This run uses the ASAP7 PDK with modified .lib files. The gates' delay, capacitance and power values were changed, so the results differ from those of the original ASAP7. The other PDK files (.lef, .gds, wire RC) are unchanged.

==> src/rtl/corner_collector.sv <==
// Buffers NMS corners into a first-word-fall-through FIFO with end-of-frame tagging,
// and keeps per-frame accepted/dropped corner counts plus a sticky overflow flag.
module corner_collector #(
  parameter int DEPTH = 64,
  parameter int CNT_W = 16
) (
  input  logic                     clk,
  input  logic                     rst,
  input  logic                     ce,
  input  logic                     corner_in,
  input  logic [9:0]               x_coord_in,
  input  logic [9:0]               y_coord_in,
  input  logic                     frame_start,
  input  logic                     frame_end,
  output logic                     m_valid,
  input  logic                     m_ready,
  output logic [9:0]               m_x,
  output logic [9:0]               m_y,
  output logic                     m_eof,
  output logic                     m_null,
  output logic [CNT_W-1:0]         frame_corners,
  output logic [CNT_W-1:0]         frame_dropped,
  output logic                     frame_done,
  output logic                     overflow,
  output logic [$clog2(DEPTH):0]   level
);

  localparam int AW = $clog2(DEPTH);
  localparam logic [AW:0]        LVL_FULL = (AW+1)'(DEPTH);
  localparam logic [AW:0]        LVL_RSV  = (AW+1)'(DEPTH - 1);
  localparam logic [CNT_W-1:0]   CNT_MAX  = '1;

  logic [21:0]      mem [DEPTH];
  logic [AW-1:0]    wr_ptr;
  logic [AW-1:0]    rd_ptr;
  logic [21:0]      wr_data;
  logic [21:0]      rd_word;
  logic             corner;
  logic             wr_req;
  logic             wr_ok;
  logic             rd_en;
  logic             acc_inc;
  logic             drop_inc;
  logic             lost;
  logic [CNT_W-1:0] acc_cnt;
  logic [CNT_W-1:0] drop_cnt;
  logic [CNT_W-1:0] acc_sum;
  logic [CNT_W-1:0] drop_sum;

  // Admission looks at the occupancy from the start of the cycle; the last slot
  // is held back so an end-of-frame marker always has somewhere to go.
  always_comb begin
    corner   = ce & corner_in;
    wr_req   = corner | frame_end;
    wr_ok    = 1'b0;
    if (frame_end)
      wr_ok = (level < LVL_FULL);
    else if (corner)
      wr_ok = (level < LVL_RSV);
    rd_en    = m_valid & m_ready;
    acc_inc  = corner & wr_ok;
    drop_inc = corner & ~wr_ok;
    lost     = wr_req & ~wr_ok;
    wr_data  = {frame_end, ~corner,
                corner ? x_coord_in : 10'd0,
                corner ? y_coord_in : 10'd0};
    acc_sum  = (acc_inc && acc_cnt != CNT_MAX) ? acc_cnt + 1'b1 : acc_cnt;
    drop_sum = (drop_inc && drop_cnt != CNT_MAX) ? drop_cnt + 1'b1 : drop_cnt;
  end

  always_ff @(posedge clk or negedge rst) begin
    if (!rst) begin
      wr_ptr <= '0;
      rd_ptr <= '0;
      level  <= '0;
    end else begin
      if (wr_ok) wr_ptr <= wr_ptr + 1'b1;
      if (rd_en) rd_ptr <= rd_ptr + 1'b1;
      level <= level + (AW+1)'(wr_ok) - (AW+1)'(rd_en);
    end
  end

  always_ff @(posedge clk) begin
    if (wr_ok) mem[wr_ptr] <= wr_data;
  end

  always_comb begin
    rd_word = mem[rd_ptr];
    m_valid = (level != '0);
    m_eof   = m_valid & rd_word[21];
    m_null  = m_valid & rd_word[20];
    m_x     = m_valid ? rd_word[19:10] : 10'd0;
    m_y     = m_valid ? rd_word[9:0]   : 10'd0;
  end

  // frame_end closes the frame including its own corner; frame_start alone
  // restarts counting with whatever corner arrives alongside it.
  always_ff @(posedge clk or negedge rst) begin
    if (!rst) begin
      acc_cnt       <= '0;
      drop_cnt      <= '0;
      frame_corners <= '0;
      frame_dropped <= '0;
      frame_done    <= 1'b0;
      overflow      <= 1'b0;
    end else begin
      frame_done <= frame_end;
      if (frame_end) begin
        frame_corners <= acc_sum;
        frame_dropped <= drop_sum;
        acc_cnt       <= '0;
        drop_cnt      <= '0;
      end else if (frame_start) begin
        acc_cnt  <= CNT_W'(acc_inc);
        drop_cnt <= CNT_W'(drop_inc);
      end else begin
        acc_cnt  <= acc_sum;
        drop_cnt <= drop_sum;
      end
      if (frame_start)
        overflow <= lost & ~frame_end;
      else
        overflow <= overflow | lost;
    end
  end

endmodule

==> config.mk <==
export PLATFORM = asap7
export DESIGN_NAME = corner_collector
export DESIGN_NICKNAME = d
export VERILOG_FILES = /design/src/rtl/corner_collector.sv
export SDC_FILE = /design/constraint.sdc
export NUM_CORES = 2
export LEC_CHECK = 0
export ABC_AREA = 0
export BC_NLDM_LIB_FILES = /design/modified/asap7sc7p5t_AO_RVT_FF_nldm_211120.lib /design/modified/asap7sc7p5t_INVBUF_RVT_FF_nldm_220122.lib /design/modified/asap7sc7p5t_OA_RVT_FF_nldm_211120.lib /design/modified/asap7sc7p5t_SIMPLE_RVT_FF_nldm_211120.lib /design/modified/asap7sc7p5t_SEQ_RVT_FF_nldm_220123.lib
export BUFFER_PORTS_ARGS = -buffer_cell BUFx2_ASAP7_75t_R
export CAP_MARGIN = 20
export CELL_PAD_IN_SITES_DETAIL_PLACEMENT = 0
export CELL_PAD_IN_SITES_GLOBAL_PLACEMENT = 1
export CORE_UTILIZATION = 55
export CORNER = BC
export CTS_BUF_LIST = BUFx16f_ASAP7_75t_R
export DETAILED_ROUTE_END_ITERATION = 6
export PLACE_DENSITY = 0.85
export SLEW_MARGIN = 10
export SYNTH_ARGS = -nofsm -noshare
export SYNTH_HDL_FRONTEND = slang
export SYNTH_SLANG_ARGS = --single-unit
==> constraint.sdc <==
# times in ps, capacitances in fF
create_clock -name clk -period 740 [get_ports clk]
set_input_delay 37 -clock clk [delete_from_list [all_inputs] [get_ports clk]]
set_output_delay 37 -clock clk [all_outputs]
set_load 10 [all_outputs]
==> asap7_excerpts/config.mk <==
# From asap7/config.mk (excerpt)
# The design's config.mk overrides what is set with ?=.
export DONT_USE_CELLS          = *x1p*_ASAP7* *xp*_ASAP7*
export DONT_USE_CELLS          += SDF* ICG*
export MIN_ROUTING_LAYER       ?= M2
export MIN_CLK_ROUTING_LAYER   ?= M4
export MAX_ROUTING_LAYER       ?= M7
==> asap7_excerpts/tech.lef <==
# From asap7/lef/asap7_tech_1x_201209.lef (excerpt)
LAYER M2
  TYPE ROUTING ;
  DIRECTION HORIZONTAL ;
  WIDTH 0.018 ;
  PITCH 0.045 0.036 ;
END M2
LAYER M3
  TYPE ROUTING ;
  DIRECTION VERTICAL ;
  PITCH 0.036 ;
  WIDTH 0.018 ;
END M3
LAYER M4
  TYPE ROUTING ;
  DIRECTION HORIZONTAL ;
  PITCH 0.048 ;
  WIDTH 0.024 ;
END M4
LAYER M5
  TYPE ROUTING ;
  DIRECTION VERTICAL ;
  PITCH 0.048 ;
  WIDTH 0.024 ;
END M5
LAYER M6
  TYPE ROUTING ;
  DIRECTION HORIZONTAL ;
  PITCH 0.064 ;
  WIDTH 0.032 ;
END M6
LAYER M7
  TYPE ROUTING ;
  DIRECTION VERTICAL ;
  PITCH 0.064 ;
  WIDTH 0.032 ;
  TYPE ROUTING ;
  DIRECTION VERTICAL ;
END M7
# From asap7/lef/asap7sc7p5t_28_R_1x_220121a.lef (excerpt)
SITE asap7sc7p5t
  CLASS CORE ;
  SIZE 0.054 BY 0.270 ;
END asap7sc7p5t
==> asap7_excerpts/setRC.tcl <==
# From asap7/setRC.tcl (excerpt)
# kohm/um and fF/um, for estimates until the routed wires are extracted.
set_layer_rc -layer M2 -resistance 4.62311E-02 -capacitance 1.84542E-01
set_layer_rc -layer M3 -resistance 3.63251E-02 -capacitance 1.53955E-01
set_layer_rc -layer M4 -resistance 2.03083E-02 -capacitance 1.89434E-01
set_layer_rc -layer M5 -resistance 1.93005E-02 -capacitance 1.71593E-01
set_layer_rc -layer M6 -resistance 1.18619E-02 -capacitance 1.76146E-01
set_layer_rc -layer M7 -resistance 1.25311E-02 -capacitance 1.47030E-01
set_wire_rc -signal -resistance 3.23151E-02 -capacitance 1.73323E-01
set_wire_rc -clock -resistance 5.13971E-02 -capacitance 1.44549E-01
==> asap7_excerpts/modified/cells.lib <==
/* modified .lib: these are not the original PDK's values */
/* Excerpt of the modified library that the flow read. Cells: for some kinds of gate, the type with
   the most instances after synthesis. Some cells of the worst setup path after layout are included.
   Some of that path's arcs have their delay table, with only the index points near the path's slews
   and loads. Where several tables fit an arc's edges, the slowest sets its delay; tables that set
   no delay on this path are left out. The other tables are samples, cut to their first index
   points. All files have the units and conditions of the first. Other cells, attributes and tables
   are omitted. */
/* /design/modified/asap7sc7p5t_AO_RVT_FF_nldm_211120.lib (modified) */
library (asap7sc7p5t_AO_RVT_FF_nldm_211120) {
  delay_model : table_lookup;
  capacitive_load_unit (1,ff);
  leakage_power_unit : "1pW";
  time_unit : "1ps";
  voltage_unit : "1V";
  nom_voltage : 0.77;
  lu_table_template (delay_template_7x7_x1) {
    variable_1 : input_net_transition;
    variable_2 : total_output_net_capacitance;
  }
  power_lut_template (power_template_7x7_x1) {
    variable_1 : input_transition_time;
    variable_2 : total_output_net_capacitance;
  }
  cell (AO21x1_ASAP7_75t_R) {
    area : 0.08748;
    leakage_power () {
      value : 71.3531;
    }
    pin (Y) {
      direction : output;
      function : "(A1 * A2) + (B)";
      internal_power () {
        related_pin : "B";
        when : "(!A1 * !A2)";
        rise_power (power_template_7x7_x1) {
          index_1 ("5, 10");
          index_2 ("0.72, 1.44, 2.88");
          values ( \
            "0.0797203, 0.0834707, 0.0867232", \
            "0.0758925, 0.0789786, 0.082345" \
          );
        }
      }
    }
    pin (A1) {
      direction : input;
      capacitance : 0.483606;
    }
    pin (A2) {
      direction : input;
      capacitance : 0.494655;
    }
    pin (B) {
      direction : input;
      capacitance : 0.494881;
    }
  }
  cell (AO22x1_ASAP7_75t_R) {
    area : 0.13122;
    pin (Y) {
      direction : output;
      function : "(A1 * A2) + (B1 * B2)";
      timing () {
        related_pin : "B1";
        timing_sense : positive_unate;
        timing_type : combinational;
        when : "(!A1 * A2 * B2)";
        cell_fall (delay_template_7x7_x1) {
          index_1 ("5, 10");
          index_2 ("0.72, 1.44");
          values ( \
            "16.4706, 18.6498", \
            "17.759, 19.9338" \
          );
        }
      }
    }
    pin (A1) {
      direction : input;
      capacitance : 0.323794;
    }
    pin (A2) {
      direction : input;
      capacitance : 0.351853;
    }
    pin (B1) {
      direction : input;
      capacitance : 0.342799;
    }
    pin (B2) {
      direction : input;
      capacitance : 0.363581;
    }
  }
}
/* /design/modified/asap7sc7p5t_INVBUF_RVT_FF_nldm_220122.lib (modified) */
library (asap7sc7p5t_INVBUF_RVT_FF_nldm_211120) {
  lu_table_template (delay_template_7x7_x1) {
    variable_1 : input_net_transition;
    variable_2 : total_output_net_capacitance;
  }
  cell (BUFx16f_ASAP7_75t_R) {
    area : 0.32076;
    pin (Y) {
      direction : output;
      function : "A";
      timing () {
        related_pin : "A";
        timing_sense : positive_unate;
        timing_type : combinational;
        cell_fall (delay_template_7x7_x1) {
          index_1 ("80, 160, 320");
          index_2 ("23.04, 46.08, 92.16");
          values ( \
            "48.682, 55.1147, 66.6045", \
            "62.7156, 69.5344, 81.2709", \
            "82.7217, 90.1331, 102.452" \
          );
        }
      }
    }
    pin (A) {
      direction : input;
      capacitance : 1.7663;
    }
  }
  cell (BUFx2_ASAP7_75t_R) {
    area : 0.0729;
    leakage_power () {
      value : 55.6663;
    }
    pin (Y) {
      direction : output;
      function : "A";
    }
    pin (A) {
      direction : input;
      capacitance : 0.392389;
    }
  }
  cell (INVx1_ASAP7_75t_R) {
    area : 0.04374;
    leakage_power () {
      value : 18.9174;
    }
    pin (Y) {
      direction : output;
      function : "!A";
    }
    pin (A) {
      direction : input;
      capacitance : 0.540136;
    }
  }
  cell (INVx3_ASAP7_75t_R) {
    area : 0.0729;
    pin (Y) {
      direction : output;
      function : "!A";
      timing () {
        related_pin : "A";
        timing_sense : negative_unate;
        timing_type : combinational;
        cell_fall (delay_template_7x7_x1) {
          index_1 ("80, 160");
          index_2 ("23.04, 46.08, 92.16");
          values ( \
            "31.8581, 47.7477, 74.875", \
            "41.594, 62.5284, 94.5364" \
          );
        }
      }
    }
    pin (A) {
      direction : input;
      capacitance : 1.54797;
    }
  }
}
/* /design/modified/asap7sc7p5t_OA_RVT_FF_nldm_211120.lib (modified) */
library (asap7sc7p5t_OA_RVT_FF_nldm_211120) {
  lu_table_template (delay_template_7x7_x1) {
    variable_1 : input_net_transition;
    variable_2 : total_output_net_capacitance;
  }
  cell (OA211x2_ASAP7_75t_R) {
    area : 0.11664;
    leakage_power () {
      value : 54.935;
    }
    pin (Y) {
      direction : output;
      function : "(A1 * B * C) + (A2 * B * C)";
    }
    pin (A1) {
      direction : input;
      capacitance : 0.400463;
    }
    pin (A2) {
      direction : input;
      capacitance : 0.42211;
    }
    pin (B) {
      direction : input;
      capacitance : 0.323393;
    }
    pin (C) {
      direction : input;
      capacitance : 0.330973;
    }
  }
  cell (OAI22x1_ASAP7_75t_R) {
    area : 0.1458;
    pin (Y) {
      direction : output;
      function : "(!A1 * !A2) + (!B1 * !B2)";
      timing () {
        related_pin : "B1";
        timing_sense : negative_unate;
        timing_type : combinational;
        when : "(A1 * A2 * !B2)";
        cell_rise (delay_template_7x7_x1) {
          index_1 ("20, 40, 80, 160");
          index_2 ("0.72, 1.44, 2.88");
          values ( \
            "12.8981, 15.0836, 19.0903", \
            "16.0588, 18.6835, 23.3699", \
            "20.7623, 24.0107, 29.6289", \
            "27.955, 31.9653, 39.0398" \
          );
        }
      }
    }
    pin (A1) {
      direction : input;
      capacitance : 0.886254;
    }
    pin (A2) {
      direction : input;
      capacitance : 0.988041;
    }
    pin (B1) {
      direction : input;
      capacitance : 0.817249;
    }
    pin (B2) {
      direction : input;
      capacitance : 0.924452;
    }
  }
}
/* /design/modified/asap7sc7p5t_SIMPLE_RVT_FF_nldm_211120.lib (modified) */
library (asap7sc7p5t_SIMPLE_RVT_FF_nldm_250407) {
  lu_table_template (delay_template_7x7) {
    variable_1 : input_net_transition;
    variable_2 : total_output_net_capacitance;
  }
  power_lut_template (power_template_7x7) {
    variable_1 : input_transition_time;
    variable_2 : total_output_net_capacitance;
  }
  cell (AND2x2_ASAP7_75t_R) {
    area : 0.08748;
    cell_leakage_power : 46.6086;
    leakage_power () {
      value : 46.6086;
    }
    pin (Y) {
      direction : output;
      function : "(A * B)";
    }
    pin (A) {
      direction : input;
      capacitance : 0.52594;
    }
    pin (B) {
      direction : input;
      capacitance : 0.53662;
    }
  }
  cell (AND3x1_ASAP7_75t_R) {
    area : 0.08748;
    pin (Y) {
      direction : output;
      function : "(A * B * C)";
      timing () {
        related_pin : "C";
        timing_sense : positive_unate;
        timing_type : combinational;
        cell_fall (delay_template_7x7) {
          index_1 ("10, 20");
          index_2 ("5.76, 11.52, 23.04");
          values ( \
            "30.4327, 46.4717, 78.4366", \
            "33.9596, 50.0095, 81.9731" \
          );
        }
      }
    }
    pin (A) {
      direction : input;
      capacitance : 0.607589;
    }
    pin (B) {
      direction : input;
      capacitance : 0.569576;
    }
    pin (C) {
      direction : input;
      capacitance : 0.600238;
    }
  }
  cell (FAx1_ASAP7_75t_R) {
    area : 0.20412;
    cell_leakage_power : 109.073;
    leakage_power () {
      value : 109.073;
    }
    pin (CON) {
      direction : output;
      function : "(!A * !B) + (!A * !CI) + (!B * !CI)";
      timing () {
        related_pin : "A";
        timing_sense : negative_unate;
        timing_type : combinational;
        cell_rise (delay_template_7x7) {
          index_1 ("5, 10");
          index_2 ("0.72, 1.44");
          values ( \
            "17.6981, 22.4608", \
            "19.4045, 24.1832" \
          );
        }
      }
    }
    pin (SN) {
      direction : output;
      function : "(A * B * !CI) + (A * !B * CI) + (!A * B * CI) + (!A * !B * !CI)";
    }
    pin (A) {
      direction : input;
      capacitance : 2.10458;
    }
    pin (B) {
      direction : input;
      capacitance : 2.30924;
    }
    pin (CI) {
      direction : input;
      capacitance : 1.70083;
    }
  }
  cell (NAND2x1_ASAP7_75t_R) {
    area : 0.08748;
    cell_leakage_power : 37.9719;
    leakage_power () {
      value : 37.9719;
    }
    pin (Y) {
      direction : output;
      function : "(!A) + (!B)";
      timing () {
        related_pin : "A";
        timing_sense : negative_unate;
        timing_type : combinational;
        cell_rise (delay_template_7x7) {
          index_1 ("5, 10");
          index_2 ("0.72, 1.44");
          values ( \
            "7.13454, 8.97662", \
            "8.64246, 10.4955" \
          );
        }
      }
    }
    pin (A) {
      direction : input;
      capacitance : 0.949502;
    }
    pin (B) {
      direction : input;
      capacitance : 0.950884;
    }
  }
  cell (NOR2x1_ASAP7_75t_R) {
    area : 0.08748;
    cell_leakage_power : 28.4412;
    leakage_power () {
      value : 28.4412;
    }
    pin (Y) {
      direction : output;
      function : "(!A * !B)";
      timing () {
        related_pin : "A";
        timing_sense : negative_unate;
        timing_type : combinational;
        cell_rise (delay_template_7x7) {
          index_1 ("5, 10");
          index_2 ("0.72, 1.44, 2.88");
          values ( \
            "6.38392, 8.16131, 11.6376", \
            "7.53061, 9.36473, 12.8585" \
          );
        }
      }
      internal_power () {
        related_pin : "B";
        rise_power (power_template_7x7) {
          index_1 ("5, 10");
          index_2 ("0.72, 1.44, 2.88");
          values ( \
            "0.378805, 0.387559, 0.3946", \
            "0.369072, 0.376332, 0.385899" \
          );
        }
      }
    }
    pin (A) {
      direction : input;
      capacitance : 0.893341;
    }
    pin (B) {
      direction : input;
      capacitance : 0.905436;
    }
  }
  cell (OR2x2_ASAP7_75t_R) {
    area : 0.08748;
    cell_leakage_power : 75.8273;
    leakage_power () {
      value : 75.8273;
    }
    pin (Y) {
      direction : output;
      function : "(A) + (B)";
      timing () {
        related_pin : "A";
        timing_sense : positive_unate;
        timing_type : combinational;
        cell_rise (delay_template_7x7) {
          index_1 ("5, 10, 20");
          index_2 ("1.44, 2.88");
          values ( \
            "11.427, 13.3112", \
            "12.6755, 14.5549", \
            "15.0287, 16.908" \
          );
        }
      }
    }
    pin (A) {
      direction : input;
      capacitance : 0.401883;
    }
    pin (B) {
      direction : input;
      capacitance : 0.400429;
    }
  }
  cell (TIEHIx1_ASAP7_75t_R) {
    area : 0.04374;
    cell_leakage_power : 0.726471;
    leakage_power () {
      value : 0.726471;
    }
    pin (H) {
      direction : output;
      function : "1";
    }
  }
  cell (XOR2x2_ASAP7_75t_R) {
    area : 0.16038;
    cell_leakage_power : 135.639;
    leakage_power () {
      value : 135.639;
    }
    pin (Y) {
      direction : output;
      function : "(A * !B) + (!A * B)";
      timing () {
        related_pin : "A";
        timing_sense : non_unate;
        timing_type : combinational;
        cell_rise (delay_template_7x7) {
          index_1 ("5, 10, 20");
          index_2 ("1.44, 2.88");
          values ( \
            "18.542, 20.6172", \
            "19.7198, 21.7983", \
            "21.7682, 23.8484" \
          );
        }
      }
    }
    pin (A) {
      direction : input;
      capacitance : 0.955993;
    }
    pin (B) {
      direction : input;
      capacitance : 1.03847;
    }
  }
}
/* /design/modified/asap7sc7p5t_SEQ_RVT_FF_nldm_220123.lib (modified) */
library (asap7sc7p5t_SEQ_RVT_FF_nldm_220123) {
  lu_table_template (delay_template_7x7) {
    variable_1 : input_net_transition;
    variable_2 : total_output_net_capacitance;
  }
  power_lut_template (passive_power_template_7x1) {
    variable_1 : input_transition_time;
  }
  cell (DFFASRHQNx1_ASAP7_75t_R) {
    area : 0.37908;
    pin (QN) {
      direction : output;
      function : "IQN";
      timing () {
        related_pin : "CLK";
        timing_sense : non_unate;
        timing_type : rising_edge;
        cell_rise (delay_template_7x7) {
          index_1 ("10, 20, 40");
          index_2 ("11.52, 23.04");
          values ( \
            "83.6306, 118.342", \
            "86.6867, 121.398", \
            "91.1173, 125.85" \
          );
        }
      }
    }
    pin (CLK) {
      direction : input;
      capacitance : 0.367301;
    }
    pin (D) {
      direction : input;
      capacitance : 0.455103;
    }
    pin (RESETN) {
      direction : input;
      capacitance : 0.586124;
    }
    pin (SETN) {
      direction : input;
      capacitance : 0.850056;
    }
    ff (IQN,IQNN) {
      clear : "!SETN";
      clocked_on : "CLK";
      next_state : "!D";
      preset : "!RESETN";
    }
  }
  cell (DFFHQNx1_ASAP7_75t_R) {
    area : 0.2916;
    leakage_power () {
      value : 93.4328;
    }
    pin (QN) {
      direction : output;
      function : "IQN";
    }
    pin (CLK) {
      direction : input;
      capacitance : 0.381067;
      internal_power () {
        when : "(!D * !QN)";
        fall_power (passive_power_template_7x1) {
          index_1 ("5, 10, 20");
          values ( \
            "0.671543, 0.666122, 0.661298" \
          );
        }
      }
    }
    pin (D) {
      direction : input;
      capacitance : 0.453585;
    }
    ff (IQN,IQNN) {
      clocked_on : "CLK";
      next_state : "!D";
    }
  }
}
Results with the modified .lib:
# Cells and area after synthesis, for the excerpt's cell types
# synth_cell_usage
cell	n	total_area_um2
AO21x1	1900	166.212
DFFHQNx1	1408	410.573
NOR2x1	1374	120.198
BUFx2	651	47.458
AND2x2	600	52.488
NAND2x1	201	17.583
OA211x2	199	23.211
INVx1	196	8.573
AO22x1	176	23.095
OR2x2	103	9.010
DFFASRHQNx1	85	32.222
AND3x1	64	5.599
XOR2x2	20	3.208
OAI22x1	13	1.895
FAx1	1	0.204
TIEHIx1	1	0.044
types not in the excerpt (29)	515	60.230
total	7507	981.803

# Worst setup path after layout, arc by arc
# With extracted wires. A load is pins plus wire; the timer also models wire resistance, so a delay can differ from the table's value at that load.
# layout_launch
kind	reg2out
launch_clk_at_ps	93.1
# layout_arcs
cell	arc	edges	wire_delay_in_ps	input_transition_ps	fanout	output_load_fF	arc_delay_ps	out_arrival_ps
DFFASRHQNx1	CLK -> QN	rise -> rise	0.0	13.6	18	16.94	100.0	193.1
INVx3	A -> Y	rise -> fall	0.8	127.0	62	55.94	56.8	250.7
BUFx16f	A -> Y	fall -> fall	2.9	98.7	66	52.22	53.7	307.3
BUFx6f	A -> Y	fall -> fall	11.6	55.1	55	38.05	38.5	357.4
AO21x1	A1 -> Y	fall -> fall	38.4	128.3	1	0.49	30.7	426.6
AO22x1	B1 -> Y	fall -> fall	0.0	8.0	1	0.97	18.0	444.6
AO221x1	C -> Y	fall -> fall	0.2	12.2	1	0.74	20.8	465.6
OA21x2	A2 -> Y	fall -> fall	0.1	11.0	1	3.85	23.0	488.7
AND3x1	C -> Y	fall -> fall	1.5	18.3	1	6.18	32.5	522.6
OAI22x1	B1 -> Y	fall -> rise	4.4	44.6	1	2.05	21.2	548.2
BUFx2	A -> Y	rise -> rise	0.6	34.6	1	10.30	43.7	592.5
# layout_capture
arrival_time_ps	593.8
t_required_ps	703.0
path_slack_ps	109.2

Results with the modified .lib:
==> reports/summary.txt <==
==================================================================================
Reported max-cap violation count                                                 0
Final hold vios                                                                  0
Floorplan die area                                                       1960 um^2
Leading cell type in the layout, fill and taps excluded               AO21x1_ASAP7_75t_R
GRT Residual Overflow                                                            0
Final core utilization                                                       56.0%
Transition at the pin with the smallest max-transition slack                268 ps
Count of mapped cells out of synthesis                                        7507
Initial core utilization                                                     55.3%
Remaining number of nets flagged by the antenna check after routing              0
Fillers                                                                       8795
M2 Wirelength                                                              9.04 mm
Net switching power figure                                                 4.13 mW
Die Ht                                                                     44.3 um
Combined area of the multi-input logic cells                              474 um^2
Finished Layout Cells                                                         7618
Synthesis-stage register bit count                                            1493
Signed area change from the synthesized netlist to the final layout          1.32%
Crit-path max FO                                                                66
Final critical delay including setup and external delays                    631 ps
Switching Share                                                              33.8%
Part of the power in combinational logic                                     40.4%
# resized after CTS                                                              0
Run status                                                            complete, no violations
# rows                                                                         156
DP Cell Count                                                                 7422
Overall via count from detail_route                                          65000
Data arrival time of the critical path                                      594 ps
First-pass iteration count of the detailed router                                4
Setup tns final                                                               0 ps
Share of synthesized area occupied by flip-flops and latches                 45.1%
Via count of the first global-routing pass                                   56700
Max Slew Vio Count                                                               0
Number of levels the H-tree was split into                                       3
M4 wire length                                                             2.34 mm
Top library cells by usage in the layout, fill and taps aside         AO21x1_ASAP7_75t_R (1900), DFFHQNx1_ASAP7_75t_R (1408), NOR2x1_ASAP7_75t_R (1373)
Via density per instance                                                      8.54
Power per cell area                                                   12300 nW/um^2
Mean routed wirelength per cell                                            2.95 um
# IOs                                                                           91
GRT Util Overall                                                             13.3%
Worst setup SP type                                                           flop
Clock Power Share                                                            14.1%
Cell area after placement                                                 956 um^2
P_leak                                                                      403 nW
Smallest hold slack                                                        6.03 ps
DRC marker count from the first detailed-route iteration                      1524
Kind of end point of the critical path                                 output port
Drt total wl                                                               22.5 mm
Count of distinct cell types in the synthesized netlist                         45
Maximum number of pins on one net before global-route repair                   133
Global-route wire length before repair                                     33.0 mm
M3 WL                                                                      10.7 mm
Antenna cells                                                                    0
Number of sinks driven by the clock tree                                      1493
Final Cell Area                                                           995 um^2
Sequential cell area                                                      443 um^2
Clock tree buffer depth                                                          3
Post-CTS setup buffers                                                           0
Timing-limited maximum frequency                                          1590 MHz
Post-route DRC                                                                   0
Type of the tightest min-delay check                                  input pin to async pin
Setup repair after global routing missed its margin                             no
Worst Skew                                                                 11.3 ps
Summed instance area of the synthesized netlist                           982 um^2
Number of buffers inserted by port buffering                                    90
Half-perimeter wire length after detailed placement                        12.6 mm
Share of layout cells above drive strength 1                                 20.4%
Cell Int Power                                                             8.09 mW
Start-to-end type of the worst setup path                             flop to output port
CP required                                                                 703 ps
Clock-pin slew on the worst setup and hold paths                             14 ps
Yosys warnings                                                                   1
Clk Tree Root Cell                                                    BUFx16f_ASAP7_75t_R
Placeable core region                                                    1780 um^2
Die width                                                                  44.3 um
Setup-failing EPs final                                                          0
Post-Synthesis Mean Instance Area                                       0.131 um^2
CP max stage cell                                                     DFFASRHQNx1_ASAP7_75t_R
Total Nets Final                                                              7180
Top flip-flop cell by instance count after synthesis                  DFFHQNx1_ASAP7_75t_R
Clock latency reported for the late side of the worst-skew pair              96 ps
Worst slew margin relative to its limit                                      16.3%
Async set or reset register ratio after synthesis                            5.69%
Count of hold buffers inserted by post-cts repair                               24
Stage delay of the slowest cell on the critical path                        100 ps
List of cells traversed by the critical path                          INVx3, BUFx16f, BUFx6f, AO21x1, AO22x1, AO221x1, OA21x2, AND3x1, OAI22x1, BUFx2
Portion of total power attributed to sequential cells                        45.5%
Final Wtd Congestion                                                         0.572
CTS buffer count                                                                92
Period Utilization, post-route                                               85.2%
VDD IR-drop max                                                          0.00776 V
CTS tree                                                                     built
==================================================================================
kinds of logic (layout without fill, tap and decap cells):
kind of cell,Yosys count,in the layout,synth area share [%]
flip-flops,1493,1493,45.1
AND/OR/NAND/NOR,2496,2496,22.5
adder cells (fa/ha/maj),1,1,0.0208
AO/OA/AOI/OAI,2548,2548,25.1
other,1,85,0.00446
buffers and inverters,930,566,6.61
XOR/XNOR,38,38,0.621
worst max-delay path, delay by kind of cell, from the launching register on:
family                 cells  cell delay (ps)
AOI/OAI and AO/OA          5              114
buffers and inverters      4              193
DFF                        1              100
and+or+nand+nor            1               32
cell type report:
cell class	count	area share, %
flip-flops and latches	1493	44.5
multi-input cells	5083	47.7
clock buffers	98	3.16
clock inverters	71	0.451
repair buffers	201	1.80
tie cells	85	0.374
well taps	391	1.15
inverters	196	0.865
power by group through the flow:
| stage | sequential, mW | clock [mW] | combinational [mW] |
|---|---|---|---|
| 2_1_floorplan | 5.52 | 0 | 4.21 |
| 5_1_grt | 5.63 | 1.81 | 5.16 |
| 6_report | 5.56 | 1.72 | 4.94 |
| 3_5_place_dp | 5.66 | 0 | 4.87 |
| 3_3_place_gp | 5.65 | 0 | 4.85 |
| 4_1_cts | 5.56 | 1.73 | 4.90 |
synth_stat cells (4+ instances only):
| master | number | area share [%] |
|---|---|---|
| OA21x2_ASAP7_75t_R | 123 | 1.3 |
| AO22x1_ASAP7_75t_R | 176 | 2.4 |
| AO32x1_ASAP7_75t_R | 4 | 0.048 |
| AND4x1_ASAP7_75t_R | 14 | 0.15 |
| NAND2x1_ASAP7_75t_R | 201 | 1.8 |
| BUFx2_ASAP7_75t_R | 651 | 4.8 |
| BUFx3_ASAP7_75t_R | 58 | 0.52 |
| BUFx6f_ASAP7_75t_R | 12 | 0.18 |
| AO221x1_ASAP7_75t_R | 64 | 0.95 |
| AND2x2_ASAP7_75t_R | 600 | 5.3 |
| OA33x2_ASAP7_75t_R | 14 | 0.21 |
| OA211x2_ASAP7_75t_R | 199 | 2.4 |
| AO21x1_ASAP7_75t_R | 1900 | 17 |
| NOR2x1_ASAP7_75t_R | 1374 | 12 |
| BUFx12f_ASAP7_75t_R | 4 | 0.11 |
| OR4x1_ASAP7_75t_R | 67 | 0.70 |
| DFFHQNx1_ASAP7_75t_R | 1408 | 42 |
| OR5x1_ASAP7_75t_R | 6 | 0.071 |
| DFFASRHQNx1_ASAP7_75t_R | 85 | 3.3 |
| INVx1_ASAP7_75t_R | 196 | 0.87 |
| AND2x4_ASAP7_75t_R | 19 | 0.28 |
| XOR2x2_ASAP7_75t_R | 20 | 0.33 |
| AO222x2_ASAP7_75t_R | 7 | 0.12 |
| OAI22x1_ASAP7_75t_R | 13 | 0.19 |
| OR2x2_ASAP7_75t_R | 103 | 0.92 |
| OA22x2_ASAP7_75t_R | 7 | 0.10 |
| BUFx5_ASAP7_75t_R | 5 | 0.059 |
| AO33x2_ASAP7_75t_R | 11 | 0.16 |
| OAI21x1_ASAP7_75t_R | 18 | 0.21 |
| XNOR2x2_ASAP7_75t_R | 18 | 0.29 |
| AND3x1_ASAP7_75t_R | 64 | 0.57 |
| OR3x1_ASAP7_75t_R | 41 | 0.37 |
layer usage:
metal / vias to the layer above / track usage [%] / part of all wire (%)
M5: 4 / 1.44 / 1.5
M6: 0 / 0 / 0.022
M3: 3977 / 27.0 / 48
M2: 36400 / 34.1 / 40
M1: 24300 / - / -
M7: - / 0 / 0
M4: 274 / 2.38 / 10
final timing paths:
kind	from	to	slack, ps	depth (start not counted)
hold reg to reg	mem[31][15]	mem[31][15]	47	2
setup reg to reg	level[1]	mem[24][1]	326	7
min in group clk	x_coord_in[3]	mem[24][13]	11	4
setup / recovery	rd_ptr[0]	m_x[6]	109	10
max in group asynchronous	rst	level[0]	649	5
hold / removal	rst	frame_corners[8]	6	4
state kept, by name, summed over array words and instances (netlist names):
signal and count:
frame_done 1, drop_cnt 16, overflow 1, wr_ptr 6, rd_ptr 6, acc_cnt 16
frame_dropped 16, frame_corners 16, mem 1408, level 7
per-stage QoR:
step | power, mW | setup WS [ps]
floorplan | 9.74 | 417
global placement | 10.5 | 227
detailed placement | 10.5 | 224
CTS | 12.2 | 112
global route | 12.6 | 99.8
finish | 12.2 | 109
(Power assumes the default switching activity.)
